**config.mk**
```make
export PLATFORM = ihp-sg13g2
export DESIGN_NAME = axi4_mem_ctrl
export DESIGN_NICKNAME = d
export VERILOG_FILES = /design/src/rtl/axi4_mem_ctrl.sv
export SDC_FILE = /design/constraint.sdc
export NUM_CORES = 1
export LEC_CHECK = 0
export ABC_AREA = 0
export BUFFER_PORTS_ARGS = -buffer_cell sg13g2_buf_4
export CAP_MARGIN = 20
export CORE_MARGIN = 20
export CORE_UTILIZATION = 47
export CTS_CLUSTER_DIAMETER = 100
export DETAILED_ROUTE_END_ITERATION = 10
export PLACE_DENSITY = 0.86
export REMOVE_ABC_BUFFERS = 1
export SETUP_SLACK_MARGIN = 0.05
export SLEW_MARGIN = 20
export SYNTH_ARGS = -nofsm -noshare
export SYNTH_HDL_FRONTEND = slang
export SYNTH_SLANG_ARGS = --single-unit
```
**constraint.sdc**
```tcl
create_clock -name clk -period 1.7 [get_ports clk]
set_input_delay 0.085 -clock clk [delete_from_list [all_inputs] [get_ports clk]]
set_output_delay 0.085 -clock clk [all_outputs]
set_load 0.005 [all_outputs]
```
**src/rtl/axi4_mem_ctrl.sv**
```systemverilog
// AXI4 slave front-end for a single-port synchronous RAM: one INCR burst in flight at a time.
// Round-robin write/read arbitration; illegal bursts are drained without memory access and answered SLVERR.
module axi4_mem_ctrl #(
  parameter int DATA_WIDTH     = 32,
  parameter int ADDR_WIDTH     = 12,
  parameter int MEM_ADDR_WIDTH = 10,
  parameter int MEM_DEPTH      = 1024
) (
  input  logic                      clk,
  input  logic                      rst_n,
  input  logic [ADDR_WIDTH-1:0]     awaddr,
  input  logic [7:0]                awlen,
  input  logic [2:0]                awsize,
  input  logic [1:0]                awburst,
  input  logic                      awvalid,
  output logic                      awready,
  input  logic [DATA_WIDTH-1:0]     wdata,
  input  logic                      wlast,
  input  logic                      wvalid,
  output logic                      wready,
  output logic [1:0]                bresp,
  output logic                      bvalid,
  input  logic                      bready,
  input  logic [ADDR_WIDTH-1:0]     araddr,
  input  logic [7:0]                arlen,
  input  logic [2:0]                arsize,
  input  logic [1:0]                arburst,
  input  logic                      arvalid,
  output logic                      arready,
  output logic [DATA_WIDTH-1:0]     rdata,
  output logic [1:0]                rresp,
  output logic                      rlast,
  output logic                      rvalid,
  input  logic                      rready,
  output logic                      mem_en,
  output logic                      mem_we,
  output logic [MEM_ADDR_WIDTH-1:0] mem_addr,
  output logic [DATA_WIDTH-1:0]     mem_wdata,
  input  logic [DATA_WIDTH-1:0]     mem_rdata
);

  typedef enum logic [2:0] {IDLE, W_DATA, W_RESP, R_ISSUE, R_DATA} state_t;

  localparam logic       PRIO_WRITE  = 1'b0;
  localparam logic       PRIO_READ   = 1'b1;
  localparam logic [1:0] RESP_OKAY   = 2'b00;
  localparam logic [1:0] RESP_SLVERR = 2'b10;
  localparam int         EW          = ADDR_WIDTH + 1;

  state_t                    state_q, state_d;
  logic                      prio_q, prio_d;
  logic [MEM_ADDR_WIDTH-1:0] addr_reg_q, addr_reg_d;
  logic [7:0]                beat_cnt_q, beat_cnt_d;
  logic [7:0]                len_reg_q, len_reg_d;
  logic                      err_q, err_d;
  logic                      wlast_err_q, wlast_err_d;

  logic                      aw_acc, ar_acc, last_beat;
  logic [ADDR_WIDTH-1:0]     a_addr;
  logic [7:0]                a_len;
  logic [2:0]                a_size;
  logic [1:0]                a_burst;
  logic [EW-1:0]             end_word;
  logic                      a_err;

  assign aw_acc    = (state_q == IDLE) && awvalid && (!arvalid || prio_q == PRIO_WRITE);
  assign ar_acc    = (state_q == IDLE) && arvalid && (!awvalid || prio_q == PRIO_READ);
  assign last_beat = (beat_cnt_q == len_reg_q);

  // Fields of whichever channel wins; the range check is one bit wider so it cannot wrap.
  assign a_addr   = aw_acc ? awaddr  : araddr;
  assign a_len    = aw_acc ? awlen   : arlen;
  assign a_size   = aw_acc ? awsize  : arsize;
  assign a_burst  = aw_acc ? awburst : arburst;
  assign end_word = EW'(a_addr >> 2) + EW'(a_len);
  assign a_err    = (a_size != 3'd2) || (a_burst != 2'b01) || (a_addr[1:0] != 2'b00) ||
                    (end_word > EW'(MEM_DEPTH - 1));

  always_ff @(posedge clk) begin
    if (!rst_n) begin
      state_q     <= IDLE;
      prio_q      <= PRIO_WRITE;
      addr_reg_q  <= '0;
      beat_cnt_q  <= '0;
      len_reg_q   <= '0;
      err_q       <= 1'b0;
      wlast_err_q <= 1'b0;
    end else begin
      state_q     <= state_d;
      prio_q      <= prio_d;
      addr_reg_q  <= addr_reg_d;
      beat_cnt_q  <= beat_cnt_d;
      len_reg_q   <= len_reg_d;
      err_q       <= err_d;
      wlast_err_q <= wlast_err_d;
    end
  end

  always_comb begin
    state_d     = state_q;
    prio_d      = prio_q;
    addr_reg_d  = addr_reg_q;
    beat_cnt_d  = beat_cnt_q;
    len_reg_d   = len_reg_q;
    err_d       = err_q;
    wlast_err_d = wlast_err_q;
    case (state_q)
      IDLE: begin
        if (aw_acc || ar_acc) begin
          addr_reg_d = a_addr[MEM_ADDR_WIDTH+1:2];
          len_reg_d  = a_len;
          beat_cnt_d = '0;
          err_d      = a_err;
          if (aw_acc) state_d = W_DATA;
          else        state_d = a_err ? R_DATA : R_ISSUE;
        end
      end
      W_DATA: begin
        if (wvalid) begin
          addr_reg_d = addr_reg_q + 1'b1;
          beat_cnt_d = beat_cnt_q + 1'b1;
          if (wlast != last_beat) wlast_err_d = 1'b1;
          // Beat count, not wlast, terminates the burst.
          if (last_beat) state_d = W_RESP;
        end
      end
      W_RESP: begin
        if (bready) begin
          state_d     = IDLE;
          prio_d      = PRIO_READ;
          wlast_err_d = 1'b0;
        end
      end
      R_ISSUE: state_d = R_DATA;
      R_DATA: begin
        if (rready) begin
          if (last_beat) begin
            state_d = IDLE;
            prio_d  = PRIO_WRITE;
          end else begin
            addr_reg_d = addr_reg_q + 1'b1;
            beat_cnt_d = beat_cnt_q + 1'b1;
            state_d    = err_q ? R_DATA : R_ISSUE;
          end
        end
      end
      default: state_d = IDLE;
    endcase
  end

  // Outputs are forced idle while reset is held so an abandoned burst cannot touch memory.
  always_comb begin
    awready   = 1'b0;
    arready   = 1'b0;
    wready    = 1'b0;
    bvalid    = 1'b0;
    bresp     = RESP_OKAY;
    rvalid    = 1'b0;
    rlast     = 1'b0;
    rresp     = RESP_OKAY;
    rdata     = '0;
    mem_en    = 1'b0;
    mem_we    = 1'b0;
    mem_addr  = '0;
    mem_wdata = '0;
    if (rst_n) begin
      awready = aw_acc;
      arready = ar_acc;
      case (state_q)
        W_DATA: begin
          wready    = 1'b1;
          mem_we    = 1'b1;
          mem_addr  = addr_reg_q;
          mem_wdata = wdata;
          mem_en    = wvalid && !err_q;
        end
        W_RESP: begin
          bvalid = 1'b1;
          bresp  = (err_q || wlast_err_q) ? RESP_SLVERR : RESP_OKAY;
        end
        R_ISSUE: begin
          mem_en   = 1'b1;
          mem_addr = addr_reg_q;
        end
        R_DATA: begin
          rvalid = 1'b1;
          rlast  = last_beat;
          rdata  = err_q ? '0 : mem_rdata;
          rresp  = err_q ? RESP_SLVERR : RESP_OKAY;
        end
        default: ;
      endcase
    end
  end

endmodule

```
== Word level (Yosys, flattened, before mapping) ==
Cells that the tools add are included.

* Output and inout bits: 86
* Input bits: 122
* Logic and storage cells: 111
* Register bits after elaboration: 32

* Bitwise gates (word level): 1
* $lt $le $gt $ge: 1
* Mux-type cells: 57
* Add/subtract/negate cells: 3
* Equality and inequality tests: 16
* Reductions and logical operators: 26

{| class="wikitable"
|+ Operators with widths
! kind !! count
|-
| 32-bit 2-to-1 mux || 5
|-
| 10-bit 2-to-1 mux || 6
|-
| 8-bit 2-to-1 mux || 5
|-
| 3-bit 2-to-1 mux || 10
|-
| 10-bit case mux with 3 select lines || 1
|-
| 8-bit case mux with 3 select lines || 1
|-
| 1-bit 2-to-1 mux || 17
|-
| 3-bit case mux with 5 select lines || 1
|-
| 2-bit 2-to-1 mux || 7
|-
| 2-bit != test, second input constant || 7
|-
| 12-bit 2-to-1 mux || 1
|-
| 10-bit by 8-bit adder with 11-bit output || 1
|-
| 11-bit by 10-bit greater-than comparator with 1-bit output, second input constant || 1
|-
| 10-bit by 1-bit adder with 10-bit output, second input constant || 1
|-
| 5-bit AND reduction || 2
|-
| 8-bit by 1-bit adder with 8-bit output, second input constant || 1
|-
| 8-bit == test || 1
|-
| 4-bit AND reduction || 2
|-
| 1-bit logical OR || 7
|-
| 3-bit by 2-bit == test with 1-bit output, second input constant || 2
|-
| 1-bit case mux with 2 select lines || 3
|-
| 2-bit nonzero test || 3
|-
| 1-bit logical AND || 5
|-
| 2-bit by 1-bit != test with 1-bit output, second input constant || 2
|-
| other kinds (10) || 12
|}

== Longest topological paths before layout ==
Gate-level depths: netlist (run 1).

* Depth in word-level cells: 12
* Gate-level depth with buffers: 10
* Mapped depth without buffers: 7

== Worst setup path after synthesis (run 1) ==
Ideal clock, no wire load.

* Kind: flip-flop to flip-flop
* Start point: reg state_q[1]
* End point: reg state_q[0]
* Arrival time: 1224 ps
* Path slack: 350 ps
* Period minus slack after synthesis: 1350 ps
* Library setup time: 126 ps
* Buffers on the path: 2
* Stages on the path, launching flop included: 10
* Required time: 1574 ps
* Path through: dfrbpq_1 buf_8 nor3_2 and3_1 buf_8 mux2_2 a221oi_1 o21ai_1 and3_1 nor3_2

* Longest elaborated chain between the ends: 12
* Elaborated cells between the ends (all ways): 32
* Those cells by class: add/sub (1); order compare (1); eq/ne (11); mux (8); reduce/logical (11)

{| class="wikitable"
|+ RTL lines
! element !! RTL line !! text
|-
| start, declared || 50 || <nowiki>state_t state_q, state_d;</nowiki>
|-
| start signal, assigned || 89 || <nowiki>state_q <= state_d;</nowiki>
|-
| branches (longest 12 deep; another with 10-bit by 8-bit adder with 11-bit output) || -- ||
|}

Parallel ways; which one is timed is not known. The select of a mux whose other input is x is not followed.
A chain may end at the register's enable or synchronous reset.

== Worst setup path in the final report (run 1) ==
* Start point: reg state_q[0]
* End point: out rdata[23]

* Longest elaborated chain between the ends: 3

{| class="wikitable"
|+ RTL lines
! element !! RTL line !! text
|-
| 3-bit == test || 169 || <nowiki>case (state_q)</nowiki>
|-
| 32-bit 2-to-1 mux || 169 ||
|-
| 32-bit 2-to-1 mux || 166 || <nowiki>if (rst_n) begin</nowiki>
|-
| end, declared || 30 || <nowiki>output logic [DATA_WIDTH-1:0] rdata,</nowiki>
|}

Every way passes these cells.

==> reports/summary.txt, run 1 <==
Largest net degree at the start of global routing -> 9
Placed insts -> 669
Number of max-cap violations -> 0
Setup WS post-layout -> 0.1608 ns
Pre-antenna DRT Iters -> 5
Non-filler cells, final -> 683
Critical Path AT -> 1.45 ns
GP Congestion -> 0.6994
Post-route ant nets -> 0
Worst setup EP type -> output pin
DP HPWL -> 17300 um
Post-synth top area share -> 0.2854
Final Critical Period -> 1.539 ns
# setup viols final -> 0
Number of remaining DRC errors -> 0
GR peak layer -> Metal2
First-pass GRT wire length -> 28710 um
Clock slew at reported path FFs -> 0.04 ns
Power, Total -> 3.688 mW
Final Net Count -> 807
Register area share after synthesis -> 0.2854
TritonCTS clock tree -> built
Metal2 Track Usage GR -> 0.2808
Area grow syn2layout -> 61.00%
Mean routed wirelength per cell -> 28.79 um
Well Taps -> 0
Initial antenna violation count -> 0
Die footprint -> 21940 um2
Deepest clock path buffer count -> 2
Critical setup path kind -> flip-flop to output pin
Outcome -> completed
Grt total ovfl -> 0
Initial Util -> 0.5007
FF+latch count, synth -> 32
Max VDD drop -> 0.005427 V
Initial DRC count -> 271
Htree depth -> 3
Routed Wire Length -> 19670 um
IO Count -> 208
CP Launch Type -> flip-flop
Synth top area cells -> dfrbpq_1 29%, and2_1 13%, nor2_1 6.9%
Setup TNS -> 0 ns
Slew Limit Fails -> 0
Worst Max-Slew Pin Slew -> 0.4549 ns
Leakage -> 214.4 nW
RSZ-0062 raised after global routing -> false
Vias in the first global route -> 3881
Metal4 Use GR -> 0.006174
Post-Place Worst Slack -> 0.1293 ns
Worst Skew -> 0.006863 ns
Cell variety after synth -> 34
Num CTS Buffers -> 9
Antenna diode count -> 0
Leading area contributor after synthesis -> dfrbpq_1
Synth Cell Area -> 5494 um2
Pwr Density -> 416.9 nW/um2
Fmax -> 649.7 MHz
Share of post-route cells with drive strength above 1 -> 0.3397
Clock Sinks -> 32
GRT Total Usage -> 0.1195
Top_reg_cell synth -> dfrbpq_1
IO Port Bufs -> 205
Worst Hold Class -> input port to flip-flop
Crit path max fanout -> 8
Later-pin clock latency in the skew report -> 0.22 ns
Synthesized instance count -> 430
GR Layer Usage Metal3 -> 0.2010
Max-fanout violation count -> 0
Mapped Avg Cell Area -> 12.78 um2
Final period utilization -> 0.9054
Clock root buffer -> buf_4
Vias -> 3906
Vias/cell -> 5.719
Die W -> 148.1 um
FP Rows -> 27
Die Ht -> 148.1 um
Rel. slew slack -> 0.8186
Synth Warn # -> 1
Final hold violation count -> 0
# fillers -> 477
WP data required -> 1.62 ns
Core ar. -> 10970 um2
==> cell families (layout without fill, tap and decap cells) <==
family / after synthesis / after routing / share of synthesized area
flip-flops: 32 / 32 / 0.2854
buffers and inverters: 48 / 269 / 0.08191
AO/OA/AOI/OAI: 73 / 73 / 0.1363
XOR/XNOR: 16 / 16 / 0.04228
multiplexers: 18 / 18 / 0.05978
other: 2 / 34 / 0.002642
AND/OR/NAND/NOR: 241 / 241 / 0.3917
==> layout by cell type (no fill, tap or decap), types with 5 or more instances in the layout <==
cell,count
buf_4,214
and2_1,79
nor2_1,51
buf_1,33
tiehi,32
dfrbpq_1,31
nand2_1,29
o21ai_1,25
nor3_1,20
a21oi_1,20
mux2_1,17
inv_1,15
nand3_1,14
xor2_1,14
a22oi_1,14
a21o_1,8
nand2b_1,7
a221oi_1,6
or2_1,6
nor4_1,5
nand3b_1,5
==> metrics by stage <==
step                      hold WS (ns)    util  instance area, um2
after floorplan                 0.1721       -                5358
after global placement          0.2697  0.7879                8646
after detailed placement        0.2696  0.7885                8653
after CTS                      0.03037  0.8022                8803
after global routing           0.02279  0.8061                8845
final                          0.04148  0.8061                8845
==> cell type report <==
| type | count | area (um2) | share of cell area |
|---|---|---|---|
| flip-flops and latches | 32 | 1569 | 0.1774 |
| repair buffers | 245 | 3337 | 0.3772 |
| inverters | 15 | 81.65 | 0.009231 |
| clock buffers | 9 | 130.6 | 0.01477 |
| multi-input cells | 348 | 3480 | 0.3934 |
| tie cells | 34 | 246.8 | 0.02790 |
==> synth_stat cells (2+ instances only) <==
| library cell | instances |
|---|---|
| nand2b_1 | 7 |
| nor3_1 | 20 |
| a221oi_1 | 6 |
| a22oi_1 | 14 |
| xnor2_1 | 2 |
| a21oi_1 | 20 |
| buf_2 | 10 |
| xor2_1 | 14 |
| buf_1 | 14 |
| buf_4 | 4 |
| buf_8 | 5 |
| nor2b_1 | 3 |
| nor3_2 | 3 |
| and4_1 | 3 |
| nand3b_1 | 5 |
| nand3_1 | 14 |
| a21o_1 | 8 |
| mux2_1 | 17 |
| or2_1 | 6 |
| dfrbpq_1 | 32 |
| nand2_1 | 30 |
| or3_1 | 2 |
| nand4_1 | 4 |
| and2_1 | 79 |
| nor2_1 | 52 |
| and3_1 | 5 |
| inv_1 | 15 |
| nor4_1 | 6 |
| o21ai_1 | 25 |
==> path summary, 6_finish.rpt <==
path / from / to / slack, ns / cells past startpoint
worst max-delay path: state_q[0]$_SDFFE_PN0P_ / rdata[23] / 0.16 / 8
worst min-delay path: rst_n / addr_reg_q[9]$_SDFFE_PN0P_ / 0.04 / 3
worst max register to register: state_q[2]$_SDFFE_PN0P_ / state_q[0]$_SDFFE_PN0P_ / 0.17 / 7
worst min register to register: prio_q$_SDFFE_PN0P_ / prio_q$_SDFFE_PN0P_ / 0.31 / 2
==> registers in the layout, indices dropped and copies added (netlist names) <==
signal,cells
addr_reg_q,10
beat_cnt_q,8
len_reg_q,8
state_q,3
err_q,1
prio_q,1
wlast_err_q,1
==> per-layer routing <==
metal / wire (um) / part of all wire / up-vias
Metal1: - / - / 1953
Metal2: 9175 / 0.47 / 1802
Metal3: 9638 / 0.49 / 151
Metal4: 853 / 0.043 / 0
Metal5: 0 / 0 / -
==> critical path, stage by stage, from the launching register on <==
cell	delay, ns
dfrbpq_2	0.23
buf_1	0.13
nor2_2	0.11
nand3_1	0.15
nor2_2	0.13
buf_1	0.09
buf_1	0.15
and2_1	0.14
buf_4	0.10
==> where the power goes <==
part / internal, mW / total [mW] / switching, mW
sequential: 1.32 / 1.47 / 0.147
combinational: 0.909 / 1.85 / 0.939
clock: 0.193 / 0.373 / 0.180
==> timing repair <==
| item | 4_1_cts | 5_1_grt |
|---|---|---|
| resized for setup | 1 | 6 |
| endpoints found under the setup margin | 30 | 52 |
| setup buffers | 2 | 3 |
| hold buffers | 0 | 0 |
| pin swaps | 2 | 2 |
No activity file was read; power rests on OpenSTA's default activity.
==> inputs of run 2 (changes only) <==
--- a/config.mk
+++ b/config.mk
@@ -8,8 +8,10 @@
 export ABC_AREA = 0
 export BUFFER_PORTS_ARGS = -buffer_cell sg13g2_buf_4
 export CAP_MARGIN = 20
+export CELL_PAD_IN_SITES_DETAIL_PLACEMENT = 1
+export CELL_PAD_IN_SITES_GLOBAL_PLACEMENT = 1
 export CORE_MARGIN = 20
-export CORE_UTILIZATION = 47
+export CORE_UTILIZATION = 33
 export CTS_CLUSTER_DIAMETER = 100
 export DETAILED_ROUTE_END_ITERATION = 10
 export PLACE_DENSITY = 0.86
==> reports/summary.txt, run 2 (synthesized netlist as in run 1, its figures left out) <==
Outcome -> completed
Non-filler cells, final -> 688 (+0.73%)
R2R Path Start -> state_q[2]$_SDFFE_PN0P_
Initial antenna violation count -> 0 (unchanged)
DP HPWL -> 19380 um (+12%)
Die Ht -> 169.0 um (+14%)
Worst R2R End -> state_q[0]$_SDFFE_PN0P_
Crit. Startpoint -> state_q[0]$_SDFFE_PN0P_
IO Port Bufs -> 205 (unchanged)
Setup TNS -> 0 ns (unchanged)
Slew Limit Fails -> 0 (unchanged)
Core ar. -> 16050 um2 (+46%)
Clock root buffer -> buf_4
Worst hold start -> bready
Largest regs -> addr_reg_q: 10 flops, beat_cnt_q: 8 flops, len_reg_q: 8 flops
Clock Sinks -> 32 (unchanged)
Die footprint -> 28570 um2 (+30%)
Leakage -> 447.5 nW (+110%)
Final Cell Area -> 8885 um2 (+0.45%)
Die W -> 169.0 um (+14%)
Max reg flops -> 10 (unchanged)
Final hold violation count -> 0 (unchanged)
Num CTS Buffers -> 9 (unchanged)
R2R Setup Slk -> 0.19 ns (+0.02 ns)
Htree depth -> 3 (unchanged)
Routed Metal2 length -> 11730 um (+28%)
WP data required -> 1.62 ns (about the same)
Worst setup EP type -> output pin
IO Count -> 208 (unchanged)
Worst Hold Class -> input port to flip-flop
Number of remaining DRC errors -> 0 (unchanged)
FP Rows -> 33 (+22%)
Clock slew at reported path FFs -> 0.04 ns (about the same)
# setup viols final -> 0 (unchanged)
Placement Cell Area -> 8620 um2 (-0.38%)
Well Taps -> 0 (unchanged)
Worst Skew -> 0.007533 ns (+0.0006696 ns)
Critical Path AT -> 1.45 ns (about the same)
Number of max-cap violations -> 0 (unchanged)
Deepest clock path buffer count -> 2 (unchanged)
Critical setup path kind -> flip-flop to output pin
Placed insts -> 672 (+0.45%)
CP Launch Type -> flip-flop
First-pass GRT wire length -> 32030 um (+12%)
Highest-count cells in the layout ignoring fill and taps -> 217 x buf_4, 79 x and2_1, 51 x nor2_1, 36 x buf_1
Fmax -> 649.9 MHz (about the same)
Mean routed wirelength per cell -> 32.04 um (+11%)
Commonest non-fill, non-tap cell in the layout -> buf_4
Pre-antenna DRT Iters -> 4 (-1)
GRT Total Usage -> 0.1018 (-0.01765)
Antenna diode count -> 0 (unchanged)
Detailed-routed wire length on Metal4 -> 527 um (-38%)
Metal3 routed WL -> 9791 um (+1.6%)
Final Critical Period -> 1.539 ns (-0.0005880 ns)
Routed Wire Length -> 22050 um (+12%)
Max-fanout violation count -> 0 (unchanged)
Initial Util -> 0.3424 (-0.1583)
Biggest register -> addr_reg_q
Initial DRC count -> 249 (-8.1%)
Worst Max-Slew Pin Slew -> 0.2880 ns (-0.1670 ns)
Reg2reg path depth -> 7 (unchanged)
Final period utilization -> 0.9051 (about the same)
Post-route ant nets -> 0 (unchanged)
Rel. slew slack -> 0.8852 (+0.06658)
Vias -> 3842 (-1.6%)
TritonCTS clock tree -> built
Worst Hold End -> prio_q$_SDFFE_PN0P_
Later-pin clock latency in the skew report -> 0.23 ns (about the same)
Vias/cell -> 5.584 (-2.4%)
Area grow syn2layout -> 61.72%
Final Net Count -> 812 (+0.62%)
Max VDD drop -> 0.01070 V (+97%)
Share of post-route cells with drive strength above 1 -> 0.3372 (-0.002469)
RSZ-0062 raised after global routing -> false
GP Congestion -> 0.6786 (-3.0%)
Power, Total -> 3.745 mW (+1.5%)
Vias in the first global route -> 3993 (+2.9%)
Grt total ovfl -> 0 (unchanged)
Pwr Density -> 421.4 nW/um2 (+1.1%)
Crit path max fanout -> 7 (-1)
Largest net degree at the start of global routing -> 9 (unchanged)
Hold Crit Depth -> 3 (unchanged)
==> run 2: how the worst max path moves through the flow <==
stage                                 endpoint  slack [ns]  cells after the start
detailed placement  addr_reg_q[8]$_SDFFE_PN0P_        0.18                      8
CTS                                   rdata[8]        0.05                      8
finish                                rdata[3]        0.16                      9
floorplan              state_q[0]$_SDFFE_PN0P_       0.007                      7
global placement       state_q[1]$_SDFFE_PN0P_        0.24                      9
global route                          bresp[1]        0.05                      6
==> run 2: stage by stage <==
stage,worst slack (ns),hold slack (ns),utilization
floorplan,0.006639,0.1721,-
global placement,0.2364,0.2865,0.5372
detailed placement,0.1798,0.3110,0.5372
CTS,0.05186,0.07259,0.5459
global route,0.05443,0.06244,0.5537
finish,0.1614,0.07462,0.5537
==> run 2: cell type report <==
class | count | area (um2)
Clock buffer | 9 | 130.6
Fill cell | 1174 | 7161
Inverter | 15 | 81.65
Multi-Input combinational cell | 348 | 3480
Sequential cell | 32 | 1568
Tie cell | 34 | 246.8
Timing Repair Buffer | 250 | 3378
==> run 2: what timing repair did <==
action                                  CTS  global route
endpoints found under the setup margin   29            45
setup buffers                             1             6
resized for setup                         1            12
pin swaps                                 1             2
endpoints found under the hold margin     0             0
cloned                                    0             0
hold buffers                              0             0
==> run 2: critical path, cell delays in order, from the launching register on <==
cell,delay [ns]
dfrbpq_1,0.22
buf_1,0.13
buf_1,0.13
nor2_2,0.10
nand3_1,0.14
nor2_2,0.10
buf_8,0.10
buf_2,0.10
and2_1,0.11
buf_4,0.10
==> run 2: report_power, final <==
group	switching [mW]	total (mW)	internal, mW
clock network	0.181	0.374	0.193
logic	1.01	1.92	0.913
registers	0.131	1.45	1.32
==> run 2: metal layers <==
layer	part of all wire	GRT usage	vias up
Metal3	0.44	0.1577	82
Metal2	0.53	0.2622	1801
Metal5	0	0	-
Metal1	-	-	1959
Metal4	0.024	0	0
==> inputs of run 3 (changes only) <==
--- a/config.mk
+++ b/config.mk
@@ -6,7 +6,7 @@
 export NUM_CORES = 1
 export LEC_CHECK = 0
 export ABC_AREA = 0
-export BUFFER_PORTS_ARGS = -buffer_cell sg13g2_buf_4
+export BUFFER_PORTS_ARGS = -buffer_cell sg13g2_buf_2
 export CAP_MARGIN = 20
 export CELL_PAD_IN_SITES_DETAIL_PLACEMENT = 1
 export CELL_PAD_IN_SITES_GLOBAL_PLACEMENT = 1
@@ -14,7 +14,7 @@
 export CORE_UTILIZATION = 33
 export CTS_CLUSTER_DIAMETER = 100
 export DETAILED_ROUTE_END_ITERATION = 10
-export PLACE_DENSITY = 0.86
+export PLACE_DENSITY_LB_ADDON = 0.3
 export REMOVE_ABC_BUFFERS = 1
 export SETUP_SLACK_MARGIN = 0.05
 export SLEW_MARGIN = 20
==> reports/summary.txt, run 3 (synthesized netlist as in run 1, its figures left out) <==
Outcome -> completed
Initial Util -> 0.3424 (unchanged)
CP Launch Type -> flip-flop
Slew Limit Fails -> 0 (unchanged)
Initial antenna violation count -> 0 (unchanged)
Clock root buffer -> buf_4
RSZ-0062 raised after global routing -> false
Sw power -> 1.265 mW (-4.2%)
Initial DRC count -> 183 (-27%)
Final Critical Period -> 1.544 ns (+0.005064 ns)
Hold_buf cts -> 0 (unchanged)
DP HPWL -> 17750 um (-8.4%)
Clock slew at reported path FFs -> 0.04 ns (about the same)
Share of post-route cells with drive strength above 1 -> 0.3372 (about the same)
Max reg flops -> 10 (unchanged)
Multi-input logic area -> 3489 um2 (+0.26%)
FP Rows -> 33 (unchanged)
Non-filler cells, final -> 682 (-0.87%)
Grt total ovfl -> 0 (unchanged)
Sequential Area -> 1568 um2 (unchanged)
Pwr Density -> 458.2 nW/um2 (+8.7%)
Critical Path End -> rdata[3]
Area grow syn2layout -> 39.53%
GRT Total Usage -> 0.09348 (-0.008356)
Crit path max fanout -> 8 (+1)
Internal Power -> 2.247 mW (-7.3%)
Vias -> 3790 (-1.4%)
Leakage -> 487.8 nW (+9.0%)
Crit-path cells -> buf_2 -> nor2_2 -> nand3_1 -> nor2_2 -> buf_1 -> buf_1 -> and2_1 -> buf_2
Power, Total -> 3.513 mW (-6.2%)
Worst Skew -> 0.005670 ns (-0.001863 ns)
Die Ht -> 169.0 um (unchanged)
Worst setup EP type -> output pin
Crit. Startpoint -> state_q[0]$_SDFFE_PN0P_
CP peak stage delay -> 0.24 ns (+0.02 ns)
Metal2 Track Usage GR -> 0.2413 (-0.02088)
R2R Setup Slk -> 0.16 ns (-0.03 ns)
R2R Path Start -> state_q[2]$_SDFFE_PN0P_
GR peak layer -> Metal2
Critical setup path kind -> flip-flop to output pin
Routed Wire Length -> 20220 um (-8.3%)
Antenna diode count -> 0 (unchanged)
TritonCTS clock tree -> built
Later-pin clock latency in the skew report -> 0.22 ns (about the same)
Sequential power share -> 0.414 (+0.027)
Biggest register -> addr_reg_q
Number of remaining DRC errors -> 0 (unchanged)
Highest-count cells in the layout ignoring fill and taps -> 209 x buf_2, 79 x and2_1, 50 x nor2_1, 35 x buf_1
Final hold violation count -> 0 (unchanged)
Worst R2R End -> state_q[0]$_SDFFE_PN0P_
Htree depth -> 3 (unchanged)
Max-fanout violation count -> 0 (unchanged)
Fmax -> 647.8 MHz (-0.33%)
Clock power share -> 0.108 (+0.008)
Net Sw Frac -> 0.3602 (+0.007467)
Deepest clock path buffer count -> 2 (unchanged)
Largest regs -> addr_reg_q: 10 flops, beat_cnt_q: 8 flops, len_reg_q: 8 flops
Well Taps -> 0 (unchanged)
Clock Sinks -> 32 (unchanged)
Largest net degree at the start of global routing -> 9 (unchanged)
Mean routed wirelength per cell -> 29.65 um (-7.5%)
Placed insts -> 666 (-0.89%)
Final design utilization -> 0.4777 (-0.07598)
# fillers -> 1279 (+8.9%)
Vias/cell -> 5.557 (-0.49%)
Final period utilization -> 0.9080 (+0.002979)
WP data required -> 1.62 ns (about the same)
Post-route ant nets -> 0 (unchanged)
Critical Path AT -> 1.46 ns (about the same)
# setup viols final -> 0 (unchanged)
Metal4 Use GR -> 0.001124 (+0.001124)
Max VDD drop -> 0.007081 V (-34%)
First-pass GRT wire length -> 29820 um (-6.9%)
Worst Max-Slew Pin Slew -> 0.3126 ns (+0.02459 ns)
IO Count -> 208 (unchanged)
GP Congestion -> 0.6441 (-5.1%)
Number of max-cap violations -> 0 (unchanged)
IO Port Bufs -> 205 (unchanged)
Num CTS Buffers -> 9 (unchanged)
Slowest cell on crit path -> dfrbpq_1
GR Layer Usage Metal3 -> 0.1435 (-0.01427)
Core ar. -> 16050 um2 (unchanged)
Final Net Count -> 806 (-0.74%)
Commonest non-fill, non-tap cell in the layout -> buf_2
Vias in the first global route -> 3943 (-1.3%)
Reg2reg path depth -> 7 (unchanged)
Die footprint -> 28570 um2 (unchanged)
Rel. slew slack -> 0.8753 (-0.009808)
Pre-antenna DRT Iters -> 5 (+1)
Combinational share of power -> 0.478 (-0.035)
Die W -> 169.0 um (unchanged)
Setup TNS -> 0 ns (unchanged)
Worst Hold Class -> input port to flip-flop
run 3: worst min-delay path by stage:
stage | slack (ns) | cells past startpoint | to | start
3_5_place_dp | 0.30 | 2 | prio_q$_SDFFE_PN0P_ | prio_q$_SDFFE_PN0P_
6_report | 0.09 | 3 | prio_q$_SDFFE_PN0P_ | bready
4_1_cts | 0.08 | 3 | prio_q$_SDFFE_PN0P_ | bready
5_1_grt | 0.1 | 3 | prio_q$_SDFFE_PN0P_ | bready
2_1_floorplan | 0.17 | 2 | addr_reg_q[9]$_SDFFE_PN0P_ | rst_n
3_3_place_gp | 0.29 | 2 | prio_q$_SDFFE_PN0P_ | prio_q$_SDFFE_PN0P_
run 3: power by group through the flow:
stage	Combinational, mW	Sequential [mW]	Clock [mW]
6_report	1.68	1.45	0.379
5_1_grt	1.86	1.48	0.425
3_3_place_gp	1.59	1.46	0
2_1_floorplan	0.967	1.44	0
4_1_cts	1.66	1.45	0.389
3_5_place_dp	1.64	1.46	0
run 3: routing by layer:
metal | part of all wire | wire length, um
Metal3 | 0.45 | 9040
Metal5 | 0 | 0
Metal2 | 0.54 | 10860
Metal4 | 0.016 | 324
run 3: area by class of cell:
cell class / instances / area share
clock buffer: 9 / 0.01704
inverter: 15 / 0.01065
sequential: 32 / 0.2045
multi-input combinational: 348 / 0.4551
timing repair buffer: 244 / 0.2805
tie: 34 / 0.03219
run 3: worst max-delay path, delay by kind of cell (launching register included):
family | cells | cell delay, ns
buffers and inverters | 4 | 0.49
DFF | 1 | 0.24
and+or+nand+nor | 4 | 0.50
run 3: what timing repair did:
action / 4_1_cts / 5_1_grt
setup buffers: 3 / 4
pin swaps: 3 / 1
resized for setup: 2 / 6
setup endpoints to repair: 32 / 49
run 3: per-stage QoR:
step	area (um2)	hold WS (ns)	setup WS (ns)
floorplan	5358	0.1721	0.006639
global placement	7454	0.2917	0.1924
detailed placement	7454	0.3047	0.1351
CTS	7613	0.08307	0.06869
global route	7666	0.09750	0.03249
finish	7666	0.08941	0.1563
